--- src/rtl/trap_unit_if.sv ---
// rtl/trap_unit_if.sv - commit/CSR/redirect bundle between the pipeline and trap_unit
//
// Purpose: groups every non-clock/reset signal of trap_unit.
//   commit_*        : instruction at commit and its exception flags
//   dmem_busy       : outstanding data-memory transaction
//   *_in            : current CSR values (mstatus, mtvec, mepc, mie, mip)
//   excep_*         : one-cycle CSR exception write and mstatus read request
//   flush / stall   : pipeline control
//   redirect_*      : fetch redirect handshake
// modport slave  : the trap unit side
// modport master : the pipeline / CSR file / fetch side
interface trap_unit_if #(parameter int XLEN = 64);
  logic            commit_valid;
  logic [XLEN-1:0] commit_pc;
  logic            commit_ecall;
  logic            commit_mret;
  logic            commit_illegal;
  logic            commit_imisalign;
  logic            commit_lmisalign;
  logic            commit_smisalign;
  logic            dmem_busy;
  logic [XLEN-1:0] mstatus_in;
  logic [XLEN-1:0] mtvec_in;
  logic [XLEN-1:0] mepc_in;
  logic [XLEN-1:0] mie_in;
  logic [XLEN-1:0] mip_in;
  logic            excep_readstatus;
  logic            excep_enable;
  logic            excep_mret;
  logic [XLEN-1:0] excep_mstatus;
  logic [XLEN-1:0] excep_mcause;
  logic [XLEN-1:0] excep_mepc;
  logic            flush;
  logic            stall;
  logic            redirect_valid;
  logic [XLEN-1:0] redirect_pc;
  logic            redirect_ready;

  modport slave (
    input  commit_valid, commit_pc, commit_ecall, commit_mret, commit_illegal,
           commit_imisalign, commit_lmisalign, commit_smisalign, dmem_busy,
           mstatus_in, mtvec_in, mepc_in, mie_in, mip_in, redirect_ready,
    output excep_readstatus, excep_enable, excep_mret, excep_mstatus,
           excep_mcause, excep_mepc, flush, stall, redirect_valid, redirect_pc
  );

  modport master (
    output commit_valid, commit_pc, commit_ecall, commit_mret, commit_illegal,
           commit_imisalign, commit_lmisalign, commit_smisalign, dmem_busy,
           mstatus_in, mtvec_in, mepc_in, mie_in, mip_in, redirect_ready,
    input  excep_readstatus, excep_enable, excep_mret, excep_mstatus,
           excep_mcause, excep_mepc, flush, stall, redirect_valid, redirect_pc
  );
endinterface

--- src/rtl/trap_unit.sv ---
// rtl/trap_unit.sv - commit-stage trap controller (exceptions, interrupts, mret)
//
// Purpose: detects a trap or mret at commit, drains and flushes the pipeline,
// issues one CSR exception write, then redirects fetch.
// Ports:
//   clk     : clock
//   reset   : asynchronous, active-high reset
//   io_bus  : trap_unit_if.slave (commit inputs, CSR values, CSR write,
//             flush/stall, fetch redirect handshake)
module trap_unit #(
  parameter int XLEN              = 64,
  parameter bit MTVEC_VECTORED_EN = 1'b1
) (
  input  logic       clk,
  input  logic       reset,
  trap_unit_if.slave io_bus
);

  typedef enum logic [1:0] {IDLE, DRAIN, WRITE, REDIRECT} state_t;

  localparam logic [XLEN-1:0] IRQ_FLAG    = {1'b1, {(XLEN-1){1'b0}}};
  localparam logic [XLEN-1:0] C_MEI       = IRQ_FLAG | XLEN'(11);
  localparam logic [XLEN-1:0] C_MSI       = IRQ_FLAG | XLEN'(3);
  localparam logic [XLEN-1:0] C_MTI       = IRQ_FLAG | XLEN'(7);
  localparam logic [XLEN-1:0] C_IMISALIGN = XLEN'(0);
  localparam logic [XLEN-1:0] C_ILLEGAL   = XLEN'(2);
  localparam logic [XLEN-1:0] C_ECALL     = XLEN'(11);
  localparam logic [XLEN-1:0] C_LMISALIGN = XLEN'(4);
  localparam logic [XLEN-1:0] C_SMISALIGN = XLEN'(6);

  state_t          r_state;
  logic            r_readstatus;
  logic            r_excep_enable;
  logic            r_excep_mret;
  logic [XLEN-1:0] r_excep_mstatus;
  logic [XLEN-1:0] r_excep_mcause;
  logic [XLEN-1:0] r_excep_mepc;
  logic            r_flush;
  logic            r_stall;
  logic            r_redirect_valid;

  // Event context captured at commit.
  logic [XLEN-1:0] r_cause;
  logic [XLEN-1:0] r_pc;
  logic [XLEN-1:0] r_mstatus;
  logic            r_is_mret;

  logic [XLEN-1:0] w_pend;
  logic            w_mei, w_msi, w_mti;
  logic            w_any_exc;
  logic            w_event;
  logic            w_take_mret;
  logic [XLEN-1:0] w_cause;
  logic [XLEN-1:0] w_trap_mstatus;
  logic [XLEN-1:0] w_mret_mstatus;
  logic [XLEN-1:0] w_base;
  logic            w_vectored;
  logic [XLEN-1:0] w_trap_target;

  always_comb begin
    w_pend    = io_bus.mie_in & io_bus.mip_in;
    w_mei     = io_bus.mstatus_in[3] & w_pend[11];
    w_msi     = io_bus.mstatus_in[3] & w_pend[3];
    w_mti     = io_bus.mstatus_in[3] & w_pend[7];
    w_any_exc = io_bus.commit_ecall | io_bus.commit_illegal | io_bus.commit_imisalign |
                io_bus.commit_lmisalign | io_bus.commit_smisalign;
    w_event   = io_bus.commit_valid & (w_mei | w_msi | w_mti | w_any_exc | io_bus.commit_mret);
    // mret only stands alone; any concurrent exception or interrupt wins.
    w_take_mret = io_bus.commit_mret & ~(w_mei | w_msi | w_mti | w_any_exc);

    w_cause = '0;
    if      (w_mei)                   w_cause = C_MEI;
    else if (w_msi)                   w_cause = C_MSI;
    else if (w_mti)                   w_cause = C_MTI;
    else if (io_bus.commit_imisalign) w_cause = C_IMISALIGN;
    else if (io_bus.commit_illegal)   w_cause = C_ILLEGAL;
    else if (io_bus.commit_ecall)     w_cause = C_ECALL;
    else if (io_bus.commit_lmisalign) w_cause = C_LMISALIGN;
    else if (io_bus.commit_smisalign) w_cause = C_SMISALIGN;
  end

  always_comb begin
    w_trap_mstatus         = r_mstatus;
    w_trap_mstatus[7]      = r_mstatus[3];
    w_trap_mstatus[3]      = 1'b0;
    w_trap_mstatus[12:11]  = 2'b11;

    w_mret_mstatus         = r_mstatus;
    w_mret_mstatus[3]      = r_mstatus[7];
    w_mret_mstatus[7]      = 1'b1;
    w_mret_mstatus[12:11]  = 2'b00;
  end

  always_comb begin
    w_base        = {io_bus.mtvec_in[XLEN-1:2], 2'b00};
    w_vectored    = MTVEC_VECTORED_EN && (io_bus.mtvec_in[1:0] == 2'b01) && r_cause[XLEN-1];
    w_trap_target = w_vectored ? (w_base + XLEN'({r_cause[5:0], 2'b00})) : w_base;
  end

  always_ff @(posedge clk or posedge reset) begin
    if (reset) begin
      r_state          <= IDLE;
      r_readstatus     <= 1'b0;
      r_excep_enable   <= 1'b0;
      r_excep_mret     <= 1'b0;
      r_excep_mstatus  <= '0;
      r_excep_mcause   <= '0;
      r_excep_mepc     <= '0;
      r_flush          <= 1'b0;
      r_stall          <= 1'b0;
      r_redirect_valid <= 1'b0;
      r_cause          <= '0;
      r_pc             <= '0;
      r_mstatus        <= '0;
      r_is_mret        <= 1'b0;
    end else begin
      case (r_state)
        IDLE: begin
          r_readstatus <= 1'b1;
          if (w_event) begin
            r_cause   <= w_cause;
            r_pc      <= io_bus.commit_pc;
            r_mstatus <= io_bus.mstatus_in;
            r_is_mret <= w_take_mret;
            r_flush   <= 1'b1;
            r_stall   <= 1'b1;
            r_state   <= DRAIN;
          end
        end
        DRAIN: begin
          if (!io_bus.dmem_busy) begin
            r_flush         <= 1'b0;
            r_readstatus    <= 1'b0;
            r_excep_enable  <= 1'b1;
            r_excep_mret    <= r_is_mret;
            r_excep_mstatus <= r_is_mret ? w_mret_mstatus : w_trap_mstatus;
            r_excep_mcause  <= r_is_mret ? '0 : r_cause;
            r_excep_mepc    <= r_is_mret ? '0 : r_pc;
            r_state         <= WRITE;
          end
        end
        WRITE: begin
          r_excep_enable   <= 1'b0;
          r_excep_mret     <= 1'b0;
          r_excep_mstatus  <= '0;
          r_excep_mcause   <= '0;
          r_excep_mepc     <= '0;
          r_redirect_valid <= 1'b1;
          r_state          <= REDIRECT;
        end
        REDIRECT: begin
          if (io_bus.redirect_ready) begin
            r_redirect_valid <= 1'b0;
            r_stall          <= 1'b0;
            r_readstatus     <= 1'b1;
            r_state          <= IDLE;
          end
        end
        default: r_state <= IDLE;
      endcase
    end
  end

  assign io_bus.excep_readstatus = r_readstatus;
  assign io_bus.excep_enable     = r_excep_enable;
  assign io_bus.excep_mret       = r_excep_mret;
  assign io_bus.excep_mstatus    = r_excep_mstatus;
  assign io_bus.excep_mcause     = r_excep_mcause;
  assign io_bus.excep_mepc       = r_excep_mepc;
  assign io_bus.flush            = r_flush;
  assign io_bus.stall            = r_stall;
  assign io_bus.redirect_valid   = r_redirect_valid;
  // Target is taken from the live CSR values during REDIRECT so an mret sees
  // mepc after the CSR write has landed; CSRs are frozen while stall holds.
  assign io_bus.redirect_pc      = r_redirect_valid ? (r_is_mret ? io_bus.mepc_in : w_trap_target) : '0;

endmodule

--- src/flat_wrapper.sv ---
// flat-port wrapper written by rule: the top's interface ports become plain ports
module trap_unit_flat 
#(
  parameter int XLEN              = 64,
  parameter bit MTVEC_VECTORED_EN = 1'b1
)
  (clk, reset, io_bus_commit_valid, io_bus_commit_pc, io_bus_commit_ecall, io_bus_commit_mret, io_bus_commit_illegal, io_bus_commit_imisalign, io_bus_commit_lmisalign, io_bus_commit_smisalign, io_bus_dmem_busy, io_bus_mstatus_in, io_bus_mtvec_in, io_bus_mepc_in, io_bus_mie_in, io_bus_mip_in, io_bus_redirect_ready, io_bus_excep_readstatus, io_bus_excep_enable, io_bus_excep_mret, io_bus_excep_mstatus, io_bus_excep_mcause, io_bus_excep_mepc, io_bus_flush, io_bus_stall, io_bus_redirect_valid, io_bus_redirect_pc);
  trap_unit_if #(.XLEN(XLEN)) io_bus_i ();
  input  logic clk;
  input  logic reset;
  input wire logic [$bits(io_bus_i.commit_valid)-1:0] io_bus_commit_valid;
  input wire logic [$bits(io_bus_i.commit_pc)-1:0] io_bus_commit_pc;
  input wire logic [$bits(io_bus_i.commit_ecall)-1:0] io_bus_commit_ecall;
  input wire logic [$bits(io_bus_i.commit_mret)-1:0] io_bus_commit_mret;
  input wire logic [$bits(io_bus_i.commit_illegal)-1:0] io_bus_commit_illegal;
  input wire logic [$bits(io_bus_i.commit_imisalign)-1:0] io_bus_commit_imisalign;
  input wire logic [$bits(io_bus_i.commit_lmisalign)-1:0] io_bus_commit_lmisalign;
  input wire logic [$bits(io_bus_i.commit_smisalign)-1:0] io_bus_commit_smisalign;
  input wire logic [$bits(io_bus_i.dmem_busy)-1:0] io_bus_dmem_busy;
  input wire logic [$bits(io_bus_i.mstatus_in)-1:0] io_bus_mstatus_in;
  input wire logic [$bits(io_bus_i.mtvec_in)-1:0] io_bus_mtvec_in;
  input wire logic [$bits(io_bus_i.mepc_in)-1:0] io_bus_mepc_in;
  input wire logic [$bits(io_bus_i.mie_in)-1:0] io_bus_mie_in;
  input wire logic [$bits(io_bus_i.mip_in)-1:0] io_bus_mip_in;
  input wire logic [$bits(io_bus_i.redirect_ready)-1:0] io_bus_redirect_ready;
  output wire logic [$bits(io_bus_i.excep_readstatus)-1:0] io_bus_excep_readstatus;
  output wire logic [$bits(io_bus_i.excep_enable)-1:0] io_bus_excep_enable;
  output wire logic [$bits(io_bus_i.excep_mret)-1:0] io_bus_excep_mret;
  output wire logic [$bits(io_bus_i.excep_mstatus)-1:0] io_bus_excep_mstatus;
  output wire logic [$bits(io_bus_i.excep_mcause)-1:0] io_bus_excep_mcause;
  output wire logic [$bits(io_bus_i.excep_mepc)-1:0] io_bus_excep_mepc;
  output wire logic [$bits(io_bus_i.flush)-1:0] io_bus_flush;
  output wire logic [$bits(io_bus_i.stall)-1:0] io_bus_stall;
  output wire logic [$bits(io_bus_i.redirect_valid)-1:0] io_bus_redirect_valid;
  output wire logic [$bits(io_bus_i.redirect_pc)-1:0] io_bus_redirect_pc;
  assign io_bus_i.commit_valid = io_bus_commit_valid;
  assign io_bus_i.commit_pc = io_bus_commit_pc;
  assign io_bus_i.commit_ecall = io_bus_commit_ecall;
  assign io_bus_i.commit_mret = io_bus_commit_mret;
  assign io_bus_i.commit_illegal = io_bus_commit_illegal;
  assign io_bus_i.commit_imisalign = io_bus_commit_imisalign;
  assign io_bus_i.commit_lmisalign = io_bus_commit_lmisalign;
  assign io_bus_i.commit_smisalign = io_bus_commit_smisalign;
  assign io_bus_i.dmem_busy = io_bus_dmem_busy;
  assign io_bus_i.mstatus_in = io_bus_mstatus_in;
  assign io_bus_i.mtvec_in = io_bus_mtvec_in;
  assign io_bus_i.mepc_in = io_bus_mepc_in;
  assign io_bus_i.mie_in = io_bus_mie_in;
  assign io_bus_i.mip_in = io_bus_mip_in;
  assign io_bus_i.redirect_ready = io_bus_redirect_ready;
  assign io_bus_excep_readstatus = io_bus_i.excep_readstatus;
  assign io_bus_excep_enable = io_bus_i.excep_enable;
  assign io_bus_excep_mret = io_bus_i.excep_mret;
  assign io_bus_excep_mstatus = io_bus_i.excep_mstatus;
  assign io_bus_excep_mcause = io_bus_i.excep_mcause;
  assign io_bus_excep_mepc = io_bus_i.excep_mepc;
  assign io_bus_flush = io_bus_i.flush;
  assign io_bus_stall = io_bus_i.stall;
  assign io_bus_redirect_valid = io_bus_i.redirect_valid;
  assign io_bus_redirect_pc = io_bus_i.redirect_pc;
  trap_unit #(.XLEN(XLEN), .MTVEC_VECTORED_EN(MTVEC_VECTORED_EN)) u_core (.clk(clk), .reset(reset), .io_bus(io_bus_i));
endmodule
--- config.mk ---
export PLATFORM = ihp-sg13g2
export DESIGN_NAME = trap_unit_flat
export DESIGN_NICKNAME = d
export VERILOG_FILES = /design/src/rtl/trap_unit_if.sv /design/src/rtl/trap_unit.sv /design/src/flat_wrapper.sv
export SDC_FILE = /design/constraint.sdc
export NUM_CORES = 1
export LEC_CHECK = 0
export ABC_AREA = 1
export BUFFER_PORTS_ARGS = -buffer_cell sg13g2_buf_2
export CAP_MARGIN = 20
export CORE_MARGIN = 35
export CORE_UTILIZATION = 48
export CTS_CLUSTER_SIZE = 4
export DETAILED_ROUTE_END_ITERATION = 8
export GPL_TIMING_DRIVEN = 0
export PLACE_DENSITY = 0.89
export SLEW_MARGIN = 20
export SYNTH_ARGS = -nofsm -noshare
export SYNTH_HDL_FRONTEND = slang
export SYNTH_SLANG_ARGS = --single-unit
--- constraint.sdc ---
create_clock -name clk -period 8.4 [get_ports clk]
set_input_delay 1.68 -clock clk [delete_from_list [all_inputs] [get_ports clk]]
set_output_delay 1.68 -clock clk [all_outputs]
set_load 0.05 [all_outputs]
-- Word level (Yosys, flattened, before mapping)
Cells that the tools add are included.
- reductions and logical operators: 14
- add/sub/neg operators: 1
- mux-type cells: 36
- bitwise logic cells: 15
- equality and inequality tests: 7
- operators by type and width (cell ; count):
    2-to-1 mux 64 bit ; 15
    case mux 64 bit (2 select lines) ; 3
    adder 64 x 8 -> 64 bit ; 1
    2-to-1 mux 13 bit ; 1
    bitwise AND 12 bit ; 1
    AND reduction 3 bit ; 4
    case mux 1 bit (2 select lines) ; 5
    bitwise OR 1 bit ; 8
    case mux 2 bit (4 select lines) ; 1
    nonzero test 2 bit ; 4
    2-to-1 mux 1 bit ; 6
    2-to-1 mux 2 bit ; 3
    AND reduction 2 bit ; 3
    bitwise AND 1 bit ; 5
    == test 2 x 1 -> 1 bit, second input constant ; 2
    == test 2 bit, second input constant ; 2
    inequality test 2 bit, second input constant ; 2
    2-to-1 mux 3 bit ; 1
    case mux 1 bit (3 select lines) ; 1
    nonzero test 3 bit ; 1
    zero test 2 bit ; 1
    inequality test 2 x 1 -> 1 bit, second input constant ; 1
    logical AND 1 bit ; 1
    NOT 1 bit ; 1
- bits of input ports: 395
- flip-flop bits (word level): 393
- output and inout bits: 262

-- Depth between registers and ports, before layout
Gate-level depths: netlist (run 1).
- depth in word-level cells: 9
- mapped depth: 15
- gate-level depth less buffers: 15

-- Least setup slack after synthesis (run 1)
Ideal clock, no wire load.
- kind: input port to output port
- start: input port io_bus_mtvec_in[2]
- end: output port io_bus_redirect_pc[26]
- arrival: 3.176 ns
- stages on the path: 14
- path slack: 3.544 ns
- path through: nand2_2 > o21ai_1 > nand2_2 > nand2_2 > and2_1 > nand3_1 > nor2_2 > inv_1 > nor2_1 > inv_1 > nor2b_1 > nand3_1 > nor2b_1 > o21ai_1
- word-level cells in the longest chain between the ends: 4
- RTL lines (element ; RTL line ; text):
    start, declared ; flat_wrapper.sv:21 ; input wire logic [$bits(io_bus_i.mtvec_in)-1:0] io_bus_mtvec_in;
    adder 64 x 8 -> 64 bit ; trap_unit.sv:97 ; w_trap_target = w_vectored ? (w_base + XLEN'({r_cause[5:0], 2'b00})) : w_base;
    2-to-1 mux 64 bit ; trap_unit.sv:97 ;
    2-to-1 mux 64 bit (2 in series) ; trap_unit.sv:175 ; assign io_bus.redirect_pc = r_redirect_valid ? (r_is_mret ? io_bus.mepc_in : w_trap_target) : '0;
    end, declared ; flat_wrapper.sv:35 ; output wire logic [$bits(io_bus_i.redirect_pc)-1:0] io_bus_redirect_pc;
No other way between the ends.

-- Worst setup path after layout (run 1)
- start: input port io_bus_mtvec_in[1]
- end: output port io_bus_redirect_pc[59]
- word-level cells in the longest chain between the ends: 5
- RTL lines (element ; RTL line ; text):
    == test 2 x 1 -> 1 bit ; trap_unit.sv:96 ; w_vectored = MTVEC_VECTORED_EN && (io_bus.mtvec_in[1:0] == 2'b01) && r_cause[XLEN-1];
    logical AND 1 bit ; trap_unit.sv:96 ;
    2-to-1 mux 64 bit ; trap_unit.sv:97 ;
    2-to-1 mux 64 bit (2 in series) ; trap_unit.sv:175 ;
No other way between the ends.

==> results of run 1 <==
critical path, delay by kind of cell:
family | cells | cell delay, ns
simple gates | 7 | 1.40
buf+inv | 4 | 0.53
compound gates | 1 | 0.19
worst max-delay path by stage:
stage | from | end | slack, ns | cells after the start
after floorplan | reset | u_core.io_bus.excep_enable$_DFFE_PP0P_ | 1.92 | 1
after CTS | io_bus_mtvec_in[1] | io_bus_redirect_pc[59] | 3.00 | 12
after global placement | reset | u_core.io_bus.excep_mepc[55]$_DFFE_PP0P_ | 0.37 | 2
final | io_bus_mtvec_in[1] | io_bus_redirect_pc[59] | 2.93 | 12
after global routing | io_bus_mtvec_in[1] | io_bus_redirect_pc[59] | 2.76 | 12
after detailed placement | io_bus_mtvec_in[1] | io_bus_redirect_pc[59] | 3.01 | 12
power by group:
group / total (mW) / internal (mW) / switching [mW]
combinational: 2.66 / 0.778 / 1.89
clock: 2.24 / 1.66 / 0.584
sequential: 2.88 / 2.66 / 0.216
flip-flops by register name, summed over array words and instances (netlist names):
name,count
u_core.io_bus.excep_mstatus,63
u_core.r_cause,5
u_core.io_bus.excep_mret,1
u_core.r_is_mret,1
u_core.r_state,2
u_core.io_bus.redirect_valid,1
u_core.io_bus.excep_readstatus,1
u_core.io_bus.excep_enable,1
u_core.r_pc,64
u_core.io_bus.stall,1
u_core.r_mstatus,62
u_core.io_bus.excep_mcause,5
u_core.io_bus.flush,1
u_core.io_bus.excep_mepc,64
per-layer routing:
layer | vias to the layer above | global-route usage, % | wire length, um
Metal1 | 6558 | - | -
Metal2 | 6672 | 31.8 | 43700
Metal3 | 749 | 19.5 | 37500
Metal4 | 15 | 0.893 | 5960
Metal5 | - | 0 | 128
logic make-up after synthesis:
| kind of cell | after synthesis | share of synthesized area, % |
|---|---|---|
| mux | 61 | 4.65 |
| xor+xnor | 3 | 0.183 |
| simple gates | 461 | 15.5 |
| other cells | 1 | 0.0305 |
| buf+inv | 385 | 9.87 |
| compound gates | 356 | 13.8 |
| flops | 272 | 55.9 |
synthesized netlist by cell type:
master      n  area share (%)
nor3_2      2            0.14
mux2_1     61             4.6
xnor2_1     3            0.18
nand2_1   212             6.5
a21o_1     12            0.64
nand3b_1    8            0.43
and3_1      1           0.053
dfrbpq_1  272              56
o21ai_1   234             8.9
and2_1      3            0.11
nor2b_1     6            0.23
nand3_1    43             1.6
inv_1     257             5.9
nor2_1    112             3.4
tielo       1           0.030
nand2b_1   10            0.38
nand4_1    11            0.50
nand2_2     4            0.18
a22oi_1     2           0.091
nor4_1     12            0.55
nor3_1     33             1.3
buf_8       1           0.099
buf_4       1           0.061
nor2b_2     1           0.053
a21oi_1   107             4.1
a221oi_1    1           0.061
inv_2       1           0.030
buf_1     125             3.8
and4_1      1           0.061
nor2_2      2           0.091
layout make-up:
type / count / area share [%]
Buffer: 127 / 2.81
Clock buffer: 97 / 13.0
Inverter: 258 / 4.17
Multi-Input combinational cell: 881 / 24.1
Sequential cell: 272 / 39.5
Tie cell: 59 / 1.27
Timing Repair Buffer: 581 / 15.1
cell usage in the layout, fill, tap and decap left out, types with 2 or more instances in the layout:
master,count
a21oi_1,107
nor3_1,33
nor2b_1,6
inv_1,257
a22oi_1,2
nor2_2,2
xnor2_1,3
nor4_1,12
nand3_1,43
nand2b_1,10
nand3b_1,8
buf_1,234
nor3_2,2
buf_8,2
nor2_1,112
nand4_1,11
nand2_2,4
buf_2,472
buf_16,96
tielo,59
o21ai_1,234
and2_1,3
mux2_1,61
a21o_1,12
nand2_1,212
dfrbpq_1,272
==> impl_metrics.toml, run 1 <==
[timing]
max_freq_mhz = 183
rsz0062_at_grt = "false"
setup_viol = 0
hold_slack_ns = 0.286
worst_pin_slew_ns = 0.459
fin_tns_setup_ns = 0
slew_violations = 0
period_needed_ns = 5.47
max-slew-margin-rel_pct = 81.7
fin_ws_ns = 2.93
drv_fanout = 1
fin_skew_ns = 0.0144
hold_viol = 0
finalCritPeriodShare_pct = 65.1

[finish]
drive_gt1_share_pct = 25.5
stdcell_area_um2 = 33700
nFillCells = 2128
seq_area_um2 = 13300
final_nets = 2660
area_growth_pct = 41.4
num_antenna_cells = 0
layoutNonFillerInstCount = 2275
postLayoutCoreUtil_pct = 69.0
multi_input_area_um2 = 8140

[worst_hold_path]
worst_hold_path.endpoint = "u_core.io_bus.excep_mstatus[4]$_DFFE_PP0P_"
hold_depth = 2
hold_start = "u_core.r_mstatus[4]$_DFFE_PP0P_"
hold_path.class = "reg2reg"

[global_routing]
grt_pass1_vias = 13633
grt_first_pass_wirelength_um = 119000
track_usage_pct = 12.7
antenna_found_initial = 0
grt.overflow.total = 0
grt_max_degree = 17

[detailed_routing]
drc = 0
wire_per_inst_um = 38.4
antenna_left = 0
drt_iter0_drc = 1116
dr_total_vias = 13994
first_pass_iters = 5
wl_um = 87300
via_per_inst = 6.15

[place]
dpl.hpwl_um = 68800
place_ws_ns = 3.01
place_inst = 2178
io_buffers = 472
place_congestion = 0.630
place_area_um2 = 29300

[yosys]
syn_avg_cell_area_um2 = 15.5
ys_ff_latch = 272
synthDistinctLibCells = 30
yosysWarnings = 1
synthCells = 1539
seq_area_frac_synth_pct = 55.9
syn_area_um2 = 23800

[worst_setup_path]
cp_cell_sequence = "buf_2, nand3b_1, buf_1, inv_1, nand4_1, nor3_1, nand4_1, nor3_1, nand3_1, o21ai_1, nand2_1, buf_2"
r2r-start = "u_core.r_state[1]$_DFFE_PP0P_"
reg2regPathDepth = 15
reg2reg_slack_ns = 5.73
crit_path_max_incr_delay_ns = 0.35
critPathMaxFanout = 8
timing.rr.end = "u_core.io_bus.excep_mstatus[30]$_DFFE_PP0P_"
start_kind = "input port"
critPathSlowestCell = "nand4_1"
cp_data_required_time_ns = 6.72
criticalPathCategory = "in2out"
end_kind = "output pin"
cp.arrival_ns = 3.79

[pwr]
ir_drop_mv = 3.56
power_mw = 7.79
p_per_area_nw_per_um2 = 231
power_leakage_nw = 1260

[clock_tree]
h-tree-depth = 4
clock_sinks = 272
path_clk_slew_ns = 0.02
cts_root_buf = "buf_8"
cts_inserted_buffers = 85
cts_tree = "done"
clock_path_buffers = 3
cts_resized = 0
cts_hold_buf = 0
clk_latency_ns = 0.40
post-cts-setup-buffer-count = 0

[floorplanning]
die_w_um = 293
fp.dieH_um = 293
initial_core_util_pct = 48.8
die_area_um2 = 85700
io_pins = 657
rows = 58
core_area_um2 = 48800
nWellTaps = 0

[run_status]
outcome = "complete, but fails checks"
violations = "fanout limit"

[job]
max_cap_violations = 0
(Power assumes the default switching activity.)
==> run 2, diff against run 1 <==
--- a/config.mk
+++ b/config.mk
@@ -9,11 +9,11 @@
 export BUFFER_PORTS_ARGS = -buffer_cell sg13g2_buf_2
 export CAP_MARGIN = 20
 export CORE_MARGIN = 35
-export CORE_UTILIZATION = 48
+export CORE_UTILIZATION = 44
 export CTS_CLUSTER_SIZE = 4
 export DETAILED_ROUTE_END_ITERATION = 8
 export GPL_TIMING_DRIVEN = 0
-export PLACE_DENSITY = 0.89
+export PLACE_DENSITY = 0.86
 export SLEW_MARGIN = 20
 export SYNTH_ARGS = -nofsm -noshare
 export SYNTH_HDL_FRONTEND = slang
==> constraint.sdc (replaced) <==
create_clock -name clk -period 4.96 [get_ports clk]
set_input_delay 0.992 -clock clk [delete_from_list [all_inputs] [get_ports clk]]
set_output_delay 0.992 -clock clk [all_outputs]
set_load 0.05 [all_outputs]
==> impl_metrics.toml, run 2 (same netlist as run 1, synthesis figures left out) <==
[place]
place_congestion = 0.630
place_inst = 2178
dpl.hpwl_um = 70100
io_buffers = 472
place_area_um2 = 29300
place_ws_ns = 0.920

[worst_setup_path]
start_kind = "input port"
cp.arrival_ns = 3.09
criticalPathCategory = "in2out"
crit_path_max_incr_delay_ns = 0.23
cp_data_required_time_ns = 3.97
end_kind = "output pin"
cp_cell_sequence = "buf_2, nand3b_1, buf_1, inv_1, nand3_1, buf_1, nor2_2, nand4_1, nor3_1, nand3_1, nor3_1, nor2_1, nor2_1, o21ai_1, nand2_1, buf_2"
critPathMaxFanout = 8
critPathSlowestCell = "nand3_1"

[clock_tree]
cts_tree = "done"
cts_resized = 0
cts_inserted_buffers = 85
cts_root_buf = "buf_8"
clock_path_buffers = 3
clock_sinks = 272
path_clk_slew_ns = 0.02
post-cts-setup-buffer-count = 0
clk_latency_ns = 0.39
h-tree-depth = 4
cts_hold_buf = 0

[timing]
slew_violations = 0
period_needed_ns = 4.08
fin_skew_ns = 0.0147
finalCritPeriodShare_pct = 82.3
max-slew-margin-rel_pct = 85.7
hold_slack_ns = 0.285
fin_ws_ns = 0.878
hold_viol = 0
worst_pin_slew_ns = 0.359
max_freq_mhz = 245
drv_fanout = 1
rsz0062_at_grt = "false"
setup_viol = 0
fin_tns_setup_ns = 0

[pwr]
power_mw = 13.0
ir_drop_mv = 7.29
p_switching_mw = 4.39
switching_share_pct = 33.7
power.share.clock_pct = 28.9
power_leakage_nw = 1500
seq_power_share_pct = 37.1
p_per_area_nw_per_um2 = 387
pwr-share-comb_pct = 33.9
p_int_mw = 8.63

[detailed_routing]
wl_um = 84500
drt_iter0_drc = 1105
wl_metal2_um = 42100
wl_metal4_um = 4670
antenna_left = 0
dr_total_vias = 13662
via_per_inst = 6.00
first_pass_iters = 5
wire_per_inst_um = 37.1
drc = 0
wl_metal3_um = 37600

[floorplanning]
die_area_um2 = 91600
initial_core_util_pct = 45.2
fp.dieH_um = 303
core_area_um2 = 52700
nWellTaps = 0
die_w_um = 303
rows = 60
io_pins = 657

[finish]
layout_common_cells = "buf_2, dfrbpq_1, inv_1"
stdcell_area_um2 = 33700
postLayoutCoreUtil_pct = 64.0
layoutNonFillerInstCount = 2276
area_growth_pct = 41.5
num_antenna_cells = 0
drive_gt1_share_pct = 25.6
final_nets = 2661
final_common_cell = "buf_2"

[job]
max_cap_violations = 0

[global_routing]
track_usage_pct = 11.5
grt_first_pass_wirelength_um = 117000
grt.overflow.total = 0
grt_pass1_vias = 13379
grt_max_degree = 17
antenna_found_initial = 0

[run_status]
violations = "fanout limit"
outcome = "complete, but fails checks"

[worst_hold_path]
hold_path.class = "reg2reg"
run 2: cell count changes in the layout (fill, tap and decap cells not counted), sizes merged:
cell / previous run / this run
buf: 805 / 806
run 2: metal layers:
layer / part of all wire [%] / track usage, % / up-vias
Metal5: 0.16 / 0.0589 / -
Metal4: 5.5 / 0.399 / 6
Metal3: 44 / 18.4 / 647
Metal2: 50 / 28.3 / 6468
Metal1: - / - / 6541
run 2: final cells by class:
type / count / area, um^2
clock buffers: 97 / 4380
tie cells: 59 / 428
flip-flops and latches: 272 / 13300
fillers: 2493 / 19000
plain buffers: 127 / 945
inverters: 258 / 1410
repair buffers: 582 / 5080
multi-input cells: 881 / 8140
run 2: worst paths after layout:
kind                                                          endpoint  depth (start not counted)                             from  slack [ns]
setup / recovery                                io_bus_redirect_pc[59]                         16               io_bus_mtvec_in[1]        0.88
hold / removal              u_core.io_bus.excep_mstatus[2]$_DFFE_PP0P_                          2  u_core.r_mstatus[2]$_DFFE_PP0P_        0.29
setup reg to reg           u_core.io_bus.excep_mstatus[13]$_DFFE_PP0P_                         15    u_core.r_state[1]$_DFFE_PP0P_        2.23
hold reg to reg             u_core.io_bus.excep_mstatus[2]$_DFFE_PP0P_                          2  u_core.r_mstatus[2]$_DFFE_PP0P_        0.29
max in group asynchronous                  u_core.r_pc[37]$_DFFE_PP0P_                          8                            reset        2.68
min in group asynchronous                  u_core.r_pc[55]$_DFFE_PP0P_                          3                            reset        1.14
run 2: worst max-delay path: cells and delay by family:
kind / cells / cell delay, ns
compound gates: 1 / 0.08
buf+inv: 5 / 0.65
simple gates: 10 / 1.35
run 2: power groups by stage:
stage | sequential [mW] | combinational, mW | clock, mW
3_5_place_dp | 4.84 | 4.35 | 0
5_1_grt | 4.90 | 4.74 | 3.87
6_report | 4.84 | 4.42 | 3.77
4_1_cts | 4.84 | 4.42 | 3.77
3_3_place_gp | 4.83 | 4.01 | 0
2_1_floorplan | 5.57 | 1.95 | 0
==> run 3, diff against run 2 <==
==> constraint.sdc (replaced) <==
create_clock -name clk -period 3.6 [get_ports clk]
set_input_delay 0.72 -clock clk [delete_from_list [all_inputs] [get_ports clk]]
set_output_delay 0.72 -clock clk [all_outputs]
set_load 0.05 [all_outputs]
==> impl_metrics.toml, run 3 (same netlist as run 1, synthesis figures left out) <==
[pwr]
seq_power_share_pct = 37.2
power.share.clock_pct = 28.9
p_int_mw = 11.9
switching_share_pct = 33.7
power_mw = 17.9
power_leakage_nw = 1500
ir_drop_mv = 9.98
p_switching_mw = 6.04
pwr-share-comb_pct = 33.9
p_per_area_nw_per_um2 = 531

[detailed_routing]
wire_per_inst_um = 37.0
drc = 0
via_per_inst = 6.00
first_pass_iters = 6
drt_iter0_drc = 1120
dr_total_vias = 13709
antenna_left = 0
wl_um = 84600

[timing]
drv_fanout = 1
max_freq_mhz = 292
fin_ws_ns = 0.175
fin_skew_ns = 0.0153
period_needed_ns = 3.42
hold_viol = 0
slew_violations = 0
worst_pin_slew_ns = 0.365
max-slew-margin-rel_pct = 85.4
finalCritPeriodShare_pct = 95.1
setup_viol = 0

[place]
place_inst = 2178
place_ws_ns = 0.104
place_congestion = 0.630
place_area_um2 = 29300
dpl.hpwl_um = 70100
io_buffers = 472

[global_routing]
grt.overflow.total = 0
track_usage_pct = 11.5
grt_max_degree = 17
antenna_found_initial = 0
grt_first_pass_wirelength_um = 117000
grt_pass1_vias = 13379

[worst_setup_path]
start_kind = "input port"
cp.arrival_ns = 2.70
end_kind = "output pin"
criticalPathCategory = "in2out"
cp_data_required_time_ns = 2.88
critPathMaxFanout = 5

[floorplanning]
initial_core_util_pct = 45.2
die_area_um2 = 91600
fp.dieH_um = 303
die_w_um = 303
core_area_um2 = 52700
rows = 60
nWellTaps = 0
io_pins = 657

[finish]
drive_gt1_share_pct = 25.6
area_growth_pct = 41.8
stdcell_area_um2 = 33800
nFillCells = 2488
num_antenna_cells = 0
final_common_cell = "buf_2"
layoutNonFillerInstCount = 2285
layout_common_cells = "buf_2, dfrbpq_1, inv_1"
final_nets = 2670

[run_status]
violations = "fanout limit"
outcome = "complete, but fails checks"

[clock_tree]
cts_tree = "done"
clk_latency_ns = 0.40
cts_root_buf = "buf_8"
path_clk_slew_ns = 0.02
clock_sinks = 272
cts_hold_buf = 0
clock_path_buffers = 3
cts_inserted_buffers = 85
h-tree-depth = 4

[job]
max_cap_violations = 0

[worst_hold_path]
hold_path.class = "reg2reg"
-- run 3: cell type report --
| class | instances | area [um^2] | share of cell area, % |
|---|---|---|---|
| flip-flops and latches | 272 | 13300 | 39.5 |
| clock buffers | 97 | 4380 | 13.0 |
| tie cells | 59 | 428 | 1.27 |
| repair buffers | 591 | 5150 | 15.2 |
| inverters | 258 | 1410 | 4.17 |
| multi-input cells | 881 | 8140 | 24.1 |
| plain buffers | 127 | 945 | 2.80 |
-- run 3: worst paths after layout --
check                                                 from                                           to  slack (ns)  depth (start not counted)
setup / recovery                        io_bus_mtvec_in[2]                       io_bus_redirect_pc[58]        0.18                         16
hold / removal             u_core.r_mstatus[2]$_DFFE_PP0P_   u_core.io_bus.excep_mstatus[2]$_DFFE_PP0P_        0.29                          2
setup reg to reg             u_core.r_state[1]$_DFFE_PP0P_  u_core.io_bus.excep_mstatus[13]$_DFFE_PP0P_        0.89                         15
hold reg to reg            u_core.r_mstatus[2]$_DFFE_PP0P_   u_core.io_bus.excep_mstatus[2]$_DFFE_PP0P_        0.29                          2
max in group asynchronous                            reset                  u_core.r_pc[37]$_DFFE_PP0P_        1.61                          8
min in group asynchronous                            reset                  u_core.r_pc[55]$_DFFE_PP0P_        0.85                          3
-- run 3: worst max-delay path: stages --
cell	delay (ns)
buf_2	0.07
nand2_2	0.06
o21ai_1	0.16
nand2_2	0.11
nand2_2	0.07
and2_1	0.11
nand3_1	0.16
nor2_2	0.18
nand2_2	0.11
nor2b_2	0.11
nand3_1	0.20
nor3_2	0.16
a21oi_1	0.10
o21ai_1	0.07
o21ai_1	0.13
buf_2	0.18
-- run 3: power by group through the flow --
stage                     Combinational, mW  Clock [mW]  Sequential, mW
after floorplan                        2.68           0            7.68
after global placement                 5.53           0            6.66
after detailed placement               6.00           0            6.67
after CTS                              6.08        5.20            6.67
after global routing                   6.54        5.33            6.75
final                                  6.08        5.19            6.67
-- run 3: timing repair --
item                       in CTS  in global routing
setup endpoints to repair       0                  5
setup buffers                   0                  9
gates resized for setup         0                  1
-- run 3: layer usage --
layer | track usage [%] | vias to the layer above | routed length [um]
Metal4 | 0.399 | 14 | 4940
Metal2 | 28.3 | 6443 | 42000
Metal1 | - | 6560 | -
Metal5 | 0.0589 | - | 206
Metal3 | 18.4 | 692 | 37400
-- run 3: through the flow --
step	TNS, ns	util (%)	hold WS [ns]
after floorplan	0	-	0.268
after global placement	-115.74	54.1	0.272
after detailed placement	0	55.6	0.279
after CTS	0	63.9	0.282
after global routing	-0.00307	64.1	0.293
final	0	64.1	0.285
